==> config.mk <==
export PLATFORM = asap7
export DESIGN_NAME = uart_tx_framer_flat
export DESIGN_NICKNAME = d
export VERILOG_FILES = /design/src/rtl/uart_tx_framer_if.sv /design/src/rtl/uart_tx_framer.sv /design/src/flat_wrapper.sv
export SDC_FILE = /design/constraint.sdc
export NUM_CORES = 1
export LEC_CHECK = 0
export BUFFER_PORTS_ARGS = -buffer_cell BUFx3_ASAP7_75t_R
export CAP_MARGIN = 0
export CELL_PAD_IN_SITES_DETAIL_PLACEMENT = 2
export CELL_PAD_IN_SITES_GLOBAL_PLACEMENT = 2
export CORE_ASPECT_RATIO = 0.75
export CORE_MARGIN = 3
export CORE_UTILIZATION = 43
export CORNER = BC
export DETAILED_ROUTE_END_ITERATION = 16
export PLACE_DENSITY = 0.84
export SYNTH_ARGS = -nofsm -noshare
export SYNTH_HDL_FRONTEND = slang
export SYNTH_SLANG_ARGS = --single-unit
==> constraint.sdc <==
# times in ps, capacitances in fF
create_clock -name clk -period 640 [get_ports clk]
set_input_delay 128 -clock clk [delete_from_list [all_inputs] [get_ports clk]]
set_output_delay 128 -clock clk [all_outputs]
set_load 1 [all_outputs]
==> src/rtl/uart_tx_framer_if.sv <==
// Byte handshake between the system-side source and the UART framer.
// The source drives send/din; the framer answers with busy.
interface uart_tx_framer_if;
    logic       send;
    logic [7:0] din;
    logic       busy;

    modport master (
        output send,
        output din,
        input  busy
    );

    modport slave (
        input  send,
        input  din,
        output busy
    );
endinterface

==> src/rtl/uart_tx_framer.sv <==
// UART transmit framer: start, 8 data bits LSB first,
// optional odd parity, stop, then wait for send to drop.
module uart_tx_framer #(
    parameter int BAUD_DIV  = 868,
    parameter int PARITY_EN = 1,
    parameter int DATA_BITS = 8
) (
    input  logic              clk,
    input  logic              reset,
    uart_tx_framer_if.slave   bus,
    output logic              tx_out,
    output logic              tx_done
);

    typedef enum logic [2:0] {
        IDLE,
        START,
        DATA,
        PARITY,
        STOP,
        ACK
    } state_e;

    localparam logic [15:0] LAST_TICK = 16'(BAUD_DIV - 1);
    localparam logic [2:0]  LAST_IDX  = 3'(DATA_BITS - 1);

    state_e      state_q, state_d;
    logic [15:0] timer_q, timer_d;
    logic [2:0]  idx_q, idx_d;
    logic [7:0]  data_q, data_d;
    logic        par_q, par_d;
    logic        tx_q, tx_d;
    logic        busy_q, busy_d;
    logic        bit_done;

    assign bit_done = (timer_q == LAST_TICK);
    assign tx_out   = tx_q;
    assign bus.busy = busy_q;

    // State, datapath and registered outputs.
    always_ff @(posedge clk) begin
        if (reset) begin
            state_q <= IDLE;
            timer_q <= '0;
            idx_q   <= '0;
            data_q  <= '0;
            par_q   <= 1'b0;
            tx_q    <= 1'b1;
            busy_q  <= 1'b0;
        end else begin
            state_q <= state_d;
            timer_q <= timer_d;
            idx_q   <= idx_d;
            data_q  <= data_d;
            par_q   <= par_d;
            tx_q    <= tx_d;
            busy_q  <= busy_d;
        end
    end

    // Next-state: frame sequencing and baud timing.
    always_comb begin
        state_d = state_q;
        timer_d = '0;
        idx_d   = idx_q;
        data_d  = data_q;
        par_d   = par_q;
        unique case (state_q)
            IDLE: begin
                idx_d = '0;
                if (bus.send) begin
                    state_d = START;
                    data_d  = bus.din;
                    par_d   = ~^bus.din;
                end
            end
            START: begin
                if (bit_done) begin
                    state_d = DATA;
                    idx_d   = '0;
                end
            end
            DATA: begin
                if (bit_done) begin
                    if (idx_q == LAST_IDX) begin
                        state_d = (PARITY_EN != 0) ? PARITY : STOP;
                    end else begin
                        idx_d = idx_q + 3'd1;
                    end
                end
            end
            PARITY: begin
                if (bit_done) state_d = STOP;
            end
            STOP: begin
                if (bit_done) state_d = ACK;
            end
            ACK: begin
                if (!bus.send) state_d = IDLE;
            end
            default: state_d = IDLE;
        endcase
        if (state_q inside {START, DATA, PARITY, STOP}) begin
            timer_d = bit_done ? '0 : timer_q + 16'd1;
        end
    end

    // Outputs: line level for the upcoming state, done strobe.
    always_comb begin
        tx_d    = 1'b1;
        busy_d  = (state_d != IDLE);
        tx_done = (state_q == STOP) && bit_done;
        unique case (state_d)
            START:   tx_d = 1'b0;
            DATA:    tx_d = data_d[idx_d];
            PARITY:  tx_d = par_d;
            default: tx_d = 1'b1;
        endcase
    end

endmodule

==> src/flat_wrapper.sv <==
// flat-port wrapper written by rule: the top's interface ports become plain ports
module uart_tx_framer_flat 
#(
    parameter int BAUD_DIV  = 868,
    parameter int PARITY_EN = 1,
    parameter int DATA_BITS = 8
)
  (clk, reset, tx_out, tx_done, bus_send, bus_din, bus_busy);
  uart_tx_framer_if bus_i ();
  input  logic clk;
  input  logic reset;
  output logic tx_out;
  output logic tx_done;
  input wire logic [$bits(bus_i.send)-1:0] bus_send;
  input wire logic [$bits(bus_i.din)-1:0] bus_din;
  output wire logic [$bits(bus_i.busy)-1:0] bus_busy;
  assign bus_i.send = bus_send;
  assign bus_i.din = bus_din;
  assign bus_busy = bus_i.busy;
  uart_tx_framer #(.BAUD_DIV(BAUD_DIV), .PARITY_EN(PARITY_EN), .DATA_BITS(DATA_BITS)) u_core (.clk(clk), .reset(reset), .bus(bus_i), .tx_out(tx_out), .tx_done(tx_done));
endmodule
==> results.cfg, run 1 <==
[status]
outcome = complete, no violations

[routing]
route.detailed.wl_per_inst_um = 2.05
drt_wl_total_um = 545
vias = 1828
route.detailed.drc = 0
drt_iter0_drc = 53
ant_nets = 0
drtPass1Iterations = 4
drt-vias-per-instance = 6.87

[critical_path]
critPathLaunch = u_core.timer_q[0]
timing.rr.end = u_core.timer_q[15]
ff2ff_path_depth = 8
crit_type = reg -> out
reg2reg_from = u_core.timer_q[1]
end_kind = primary output
cp.required_ps = 512
reg2reg_slack_ps = 352
cp.arrival_ps = 208
worstSetupStartpointType = flop
crit_path_max_fanout = 6

[power_and_ir_drop]
intPower_uw = 111
clkPwrFrac = 0.297
seqPwrFrac = 0.542
p_switching_uw = 40.1
power.total_uw = 151
leakagePower_nw = 18.4
vdd_ir_drop_max_mv = 1.29
switching_share = 0.266
power.density_nw_per_um2 = 5200
p_comb_frac = 0.161

[placement]
portBuffers = 13
dpl.hpwl_um = 433
pre_cts_ws_ps = 301
dp_cells = 258
gp_congestion = 0.522

[cts]
cts_root_buffer = BUFx2
clk_latency_ps = 38
clock_path_buffers = 2
htree_num_levels = 2
cts.sinks = 33
cts_buffers = 5
cts_tree = built
cts_setup_buffers = 0
path_clk_slew_ps = 24
hold_buffers = 0
cts_resized = 0

[final_layout]
nets = 228
layout-drive-gt1-share = 0.362
final_cells = 266
area_growth_pct = 10.4
diodes = 0

[logic_synthesis]
synth_nets = 214
ys_ff_latch = 33
avgSynthCellArea_um2 = 0.129
ys.flop_type = DFFHQNx1
seq_area_frac_synth = 0.366
synth.largest_area_cell = DFFHQNx1
ys_warn_count = 1
synth_top_cell_area_share = 0.366
synth.area.top_cells = DFFHQNx1 (37%), NAND2x1 (7.7%), AND3x1 (5.7%)
ys_top_cells_by_count = DFFHQNx1 (33), NAND2x1 (23), AND3x1 (17), AND2x2 (16), NOR2x1 (14)
synthCells = 203
synth.most_common_cell = DFFHQNx1
async_flop_share = 0
synth_area_um2 = 26.3
ys_types = 29

[min_path]
holdPathEnd = u_core.timer_q[6]
hp-class = reg -> reg
hold-path-cell-count = 2
hp-start = u_core.timer_q[6]

[die]
num_rows = 24
pin_count = 14
die_h_um = 12.8
die_w_um = 15.0
start_util = 0.453
die-area_um2 = 192
core_area_um2 = 58.1

[grt]
gr-usage-all-layers = 0.0351
grt_overflow = 0
grt_max_degree = 17
grt_pass1_wl_um = 880
first_global_vias = 1809

[timing]
finalSetupViolations = 0
finalCritPeriodShare = 0.525
maxSlewViolCount = 0
finalHoldViolCount = 0
slew_headroom = 0.754
period_minus_slack_ps = 336
setup_ws_ps = 304
fin_skew_ps = 3.52
worstMarginPinSlew_ps = 78.9
setup_tns_ps = 0
clock.fmax_mhz = 2980
rsz0062_at_grt = false
whs_ps = 45.5

[run]
max_cap_violations = 0
==> critical path, cell delays in order, from the launching register on <==
cell,delay (ps)
DFFHQNx1,54
OR4x1,36
NOR3x1,22
AND3x1,27
AND2x2,17
BUFx3,12
==> how the worst max path moves through the flow <==
stage	to	slack, ps
finish	tx_done	304
global route	tx_done	296
CTS	tx_done	303
detailed placement	u_core.tx_out	301
global placement	u_core.tx_out	305
floorplan	u_core.tx_out	346
==> power groups by stage <==
stage	clock network, mW	logic, mW	registers, mW
after floorplan	0	0.0198	0.0846
after global placement	0	0.0238	0.0849
after detailed placement	0	0.0243	0.0849
after CTS	0.0450	0.0244	0.0818
after global routing	0.0471	0.0255	0.0819
final	0.0449	0.0243	0.0818
==> flip-flops by register name, indices dropped and copies added, names as in the netlist <==
name / flops
u_core.idx_q: 3
u_core.bus.busy: 1
u_core.timer_q: 16
u_core.data_q: 8
u_core.state_q: 3
u_core.tx_out: 1
u_core.par_q: 1
==> stage by stage <==
stage | util | area [um^2]
after floorplan | - | 26.3
after detailed placement | 0.489 | 28.4
final | 0.499 | 29.0
after global routing | 0.499 | 29.0
after CTS | 0.499 | 29.0
after global placement | 0.489 | 28.4
==> layout make-up <==
class / instances / area [um^2]
Clock buffer: 7 / 0.554
Clock inverter: 1 / 0.0729
Fill cell: 365 / 29.1
Inverter: 12 / 0.525
Multi-Input combinational cell: 152 / 15.7
Sequential cell: 33 / 9.62
Tap cell: 48 / 1.40
Timing Repair Buffer: 13 / 1.14
==> cell families (layout without fill, tap and decap cells) <==
family / count (synthesis) / after routing / synth area share
buffers and inverters: 18 / 33 / 0.0366
xor gates and xnor gates: 11 / 11 / 0.0671
AOI/OAI and AO/OA: 39 / 39 / 0.176
and+or+nand+nor: 102 / 102 / 0.354
DFF: 33 / 33 / 0.366
==> per-layer routing <==
| metal | wire [um] | global-route usage | vias up |
|---|---|---|---|
| M1 | - | - | 736 |
| M2 | 251 | 0.0785 | 1031 |
| M3 | 250 | 0.0651 | 48 |
| M4 | 36 | 0.0205 | 13 |
| M5 | 6 | 0.00624 | 0 |
| M6 | 0 | 0 | 0 |
| M7 | 0 | 0 | - |
==> cell usage in the layout (no fill, tap or decap), types with 2 or more instances in the layout <==
cell type,synthesis,routed
AND2x2,16,16
AND3x1,17,17
AND4x1,7,7
AO21x1,8,8
AO32x1,2,2
BUFx2,6,6
BUFx3,0,13
DFFHQNx1,33,33
INVx1,12,12
NAND2x1,23,23
NOR2x1,14,14
OA211x2,7,7
OA21x2,13,13
OR2x2,7,7
OR3x1,9,9
OR4x1,3,3
OR5x1,4,4
XNOR2x2,8,8
XOR2x2,3,3
Note: power is estimated with default switching activity, not from simulation.
==> run 2: changes to the inputs <==
- CORE_UTILIZATION: 43 -> 40
- PLACE_DENSITY: 0.84 -> 0.79
- clock period: 640 -> 350 ps (I/O delays scaled with it)
==> run 2 against run 1 <==
First-iteration DRC count is 21% lower. Cell area up 0.20%. Clock skew is 0.90 ps higher. Wire length grew 2.6%. Sequential share of layout area decreased by 0.067 points. Highest routed layer unchanged.
==> results.cfg, run 2 (synthesis gave the netlist of run 1 again) <==
[placement]
pre_cts_ws_ps = 61.4
portBuffers = 13
gp_congestion = 0.543
dpl.hpwl_um = 442

[cts]
clock_path_buffers = 2
htree_num_levels = 2
path_clk_slew_ps = 24
hold_buffers = 0
cts_setup_buffers = 0
cts.sinks = 33
cts_resized = 0
cts_root_buffer = BUFx2
cts_tree = built
cts_buffers = 5
clk_latency_ps = 38

[die]
start_util = 0.419
core_area_um2 = 62.7
die_w_um = 15.4
die-area_um2 = 200
pin_count = 14
num_rows = 25
die_h_um = 13.0

[run]
max_cap_violations = 0

[final_layout]
diodes = 0
largest_register_ffs = 16
nFillCells = 400
layout_commonest_cell = DFFHQNx1
largest_register = u_core.timer_q
layout_common_cells = DFFHQNx1 (33), NAND2x1 (23), AND3x1 (17)
area_growth_pct = 10.6
layout-drive-gt1-share = 0.362
top_regs = u_core.timer_q (16), u_core.data_q (8)
nets = 228

[critical_path]
worstSetupStartpointType = flop
cp_cell_sequence = OR5x1 -> OR3x1 -> OR3x1 -> OR2x2 -> OR3x1 -> OR3x1 -> XOR2x2 -> AND2x4
cp.required_ps = 380
crit_type = reg -> reg
end_kind = flop
slowest_delay_ps = 52
endpoint = u_core.timer_q[15]
ff2ff_path_depth = 8
worst_path_max_delay_cell = DFFHQNx1
cp.depth = 8
critical_path_buf_inv_count = 0
crit_path_max_fanout = 5
timing.rr.end = u_core.timer_q[15]
reg2reg_from = u_core.timer_q[1]
crit_family = simple AND/OR/NAND/NOR gates
reg2reg_slack_ps = 63
cp.arrival_ps = 317
critPathLaunch = u_core.timer_q[1]
crit_top_cell = OR3x1

[min_path]
hp-class = reg -> reg

[status]
outcome = complete, no violations

[routing]
route.detailed.wl_per_inst_um = 2.09
ant_nets = 0
drtPass1Iterations = 2
route.detailed.drc = 0
vias = 1781
drt-vias-per-instance = 6.65
drt_iter0_drc = 42
drt_wl_total_um = 559

[timing]
whs_ps = 45.4
setup_ws_ps = 63.4
setup_tns_ps = 0
finalHoldViolCount = 0
slew_headroom = 0.752
finalSetupViolations = 0
period_minus_slack_ps = 287
finalCritPeriodShare = 0.819
rsz0062_at_grt = false
fin_skew_ps = 4.42
clock.fmax_mhz = 3490
worstMarginPinSlew_ps = 79.3
maxSlewViolCount = 0

[grt]
grt_max_degree = 17
grt_overflow = 0
gr-usage-all-layers = 0.0349
first_global_vias = 1823
grt_pass1_wl_um = 901

[power_and_ir_drop]
leakagePower_nw = 18.4
vdd_ir_drop_max_mv = 2.05
power.density_nw_per_um2 = 9490
-- run 2: final cells by class --
type                       count  area (um^2)  share of cell area
sequential                    33         9.62               0.331
multi-input combinational    152         15.7               0.540
clock buffer                   7        0.554              0.0191
inverter                      12        0.525              0.0181
tap                           50         1.46              0.0502
timing repair buffer          13         1.14              0.0391
clock inverter                 1       0.0729             0.00251
-- run 2: worst min path at each step --
stage / from / to / slack (ps) / depth (start not counted)
after floorplan: u_core.timer_q[6] / u_core.timer_q[6] / 43 / 2
after global placement: u_core.timer_q[6] / u_core.timer_q[6] / 44 / 2
after detailed placement: u_core.timer_q[6] / u_core.timer_q[6] / 45 / 2
after CTS: u_core.timer_q[6] / u_core.timer_q[6] / 45 / 2
after global routing: reset / u_core.data_q[2] / 47 / 2
final: u_core.timer_q[6] / u_core.timer_q[6] / 45 / 2
-- run 2: where the power goes --
part           internal [mW]  switching (mW)  total (mW)
clock network         0.0313          0.0508      0.0820
logic                 0.0247          0.0196      0.0444
registers              0.147         0.00303       0.150
-- run 2: tightest hold or removal path, delay by kind of cell (launching register included) --
| kind | cells | cell delay, ps |
|---|---|---|
| DFF | 1 | 40 |
| and+or+nand+nor | 2 | 18 |
-- run 2: layer usage --
layer	global-route usage	wire length [um]	vias up
M7	0	0	-
M4	0.0170	40	8
M5	0.00734	15	0
M1	-	-	736
M3	0.0612	236	49
M6	0	0	0
M2	0.0842	267	988
-- run 2: per-stage QoR --
stage | utilization | cells | power (mW) | cell area (um^2)
floorplan | - | 203 | 0.191 | 26.3
global placement | 0.454 | 260 | 0.199 | 28.4
finish | 0.464 | 268 | 0.276 | 29.1
detailed placement | 0.454 | 260 | 0.200 | 28.4
global route | 0.464 | 268 | 0.284 | 29.1
CTS | 0.464 | 268 | 0.278 | 29.1
==> run 3: changes to the inputs <==
- clock period: 350 -> 280 ps (I/O delays scaled with it)
==> run 3 against run 2 <==
Die area stayed put. Clock power is 57% higher. Via count is 2.6% higher. Non-clock buffer count is 7 higher. Critical path depth stayed put. Sequential share of layout area is 0.90 points lower. Flip-flop and latch count stayed put. Critical path type unchanged. Critical endpoint unchanged. Highest routed layer unchanged.
==> results.cfg, run 3 (synthesis gave the netlist of run 1 again) <==
[status]
outcome = complete, no violations

[routing]
vias = 1828
drt_wl_total_um = 566
ant_nets = 0
dr_wl_m3_um = 250
drt-vias-per-instance = 6.65
drtPass1Iterations = 2
route.detailed.wl_per_inst_um = 2.06
wl_m4_um = 42
drt_iter0_drc = 36
m2_length_um = 266
route.detailed.drc = 0

[min_path]
hold-path-cell-count = 2
hp-start = reset
hp-class = in -> reg

[placement]
portBuffers = 13
placed_area_um2 = 29.1
dpl.hpwl_um = 457
dp_cells = 267
gp_congestion = 0.542
pre_cts_ws_ps = 13.3

[cts]
hold_buffers = 0
cts.sinks = 33
cts_setup_buffers = 0
clock_path_buffers = 2
path_clk_slew_ps = 24
cts_tree = built
cts_buffers = 5
htree_num_levels = 2
cts_resized = 0
cts_root_buffer = BUFx2
clk_latency_ps = 39

[final_layout]
layout-drive-gt1-share = 0.382
final_cells = 275
fin_area_um2 = 29.9
layout_commonest_cell = DFFHQNx1
layout_common_cells = DFFHQNx1 (33), NAND2x1 (23), BUFx3 (20)
post-route-util = 0.477
area_growth_pct = 13.7
diodes = 0
largest_register_ffs = 16
largest_register = u_core.timer_q
top_regs = u_core.timer_q (16), u_core.data_q (8)
nets = 235

[critical_path]
reg2reg_slack_ps = 17
worstSetupStartpointType = flop
crit_path_max_fanout = 4
cp.required_ps = 314
crit_top_cell = OR3x1
crit_family = simple AND/OR/NAND/NOR gates
ff2ff_path_depth = 8
cp.depth = 8
end_kind = flop
worst_path_max_delay_cell = DFFHQNx1
timing.rr.end = u_core.timer_q[15]
cp.arrival_ps = 297
reg2reg_from = u_core.timer_q[3]
critical_path_buf_inv_count = 0
endpoint = u_core.timer_q[15]
cp_cell_sequence = OR5x1 -> OR3x1 -> OR3x1 -> OR2x2 -> OR3x1 -> OR3x1 -> XOR2x2 -> AND2x4
critPathLaunch = u_core.timer_q[3]
crit_type = reg -> reg
slowest_delay_ps = 48

[timing]
setup_tns_ps = 0
slew_headroom = 0.831
rsz0062_at_grt = false
finalSetupViolations = 0
clock.fmax_mhz = 3800
finalCritPeriodShare = 0.939
whs_ps = 32.9
worstMarginPinSlew_ps = 54.2
finalHoldViolCount = 0
fin_skew_ps = 3.31
period_minus_slack_ps = 263
maxSlewViolCount = 0
setup_ws_ps = 17.0

[power_and_ir_drop]
intPower_uw = 280
power.total_uw = 372
seqPwrFrac = 0.501
power.density_nw_per_um2 = 12500
vdd_ir_drop_max_mv = 2.72
p_comb_frac = 0.153
switching_share = 0.247
clkPwrFrac = 0.345
leakagePower_nw = 19.5
p_switching_uw = 92.0

[die]
die_w_um = 15.4
die-area_um2 = 200
pin_count = 14
num_rows = 25
die_h_um = 13.0
start_util = 0.419
core_area_um2 = 62.7

[grt]
gr-usage-all-layers = 0.0355
grt_overflow = 0
first_global_vias = 1833
grt_max_degree = 17
grt_pass1_wl_um = 906

[run]
max_cap_violations = 0
## run 3: cell types whose count changed in the layout (fill, tap and decap cells not counted)
cell / change
BUFx4f: +1
BUFx12: +1
BUFx3: +7
BUFx2: -1
INVx3: -1
## run 3: layout make-up
class | count | area, um^2
fillers | 405 | 32.8
repair buffers | 20 | 1.75
well taps | 50 | 1.46
inverters | 12 | 0.525
multi-input cells | 152 | 15.7
flip-flops and latches | 33 | 9.62
clock buffers | 8 | 0.831
## run 3: worst min-delay path by stage
stage | slack [ps] | endpoint
detailed placement | 46 | u_core.timer_q[6]
global route | 32 | u_core.data_q[5]
CTS | 33 | u_core.data_q[1]
finish | 33 | u_core.data_q[1]
global placement | 44 | u_core.timer_q[6]
floorplan | 43 | u_core.timer_q[6]
## run 3: worst reg2reg max path, delay by kind of cell, from the launching register on
| kind | cells | stage delay (ps) |
|---|---|---|
| xor gates and xnor gates | 1 | 27 |
| DFF | 1 | 48 |
| and+or+nand+nor | 7 | 184 |
## run 3: power groups by stage
stage / Combinational (mW) / Clock (mW) / Sequential, mW
floorplan: 0.0453 / 0 / 0.193
global placement: 0.0565 / 0 / 0.194
detailed placement: 0.0573 / 0 / 0.194
CTS: 0.0574 / 0.131 / 0.186
global route: 0.0599 / 0.136 / 0.187
finish: 0.0571 / 0.129 / 0.186
## run 3: metal layers
| metal | vias to the layer above | share of wire | global-route usage |
|---|---|---|---|
| M6 | 0 | 0 | 0 |
| M5 | 0 | 0.012 | 0.00734 |
| M3 | 55 | 0.44 | 0.0631 |
| M2 | 1009 | 0.47 | 0.0838 |
| M1 | 750 | - | - |
| M7 | - | 0 | 0 |
| M4 | 14 | 0.074 | 0.0184 |
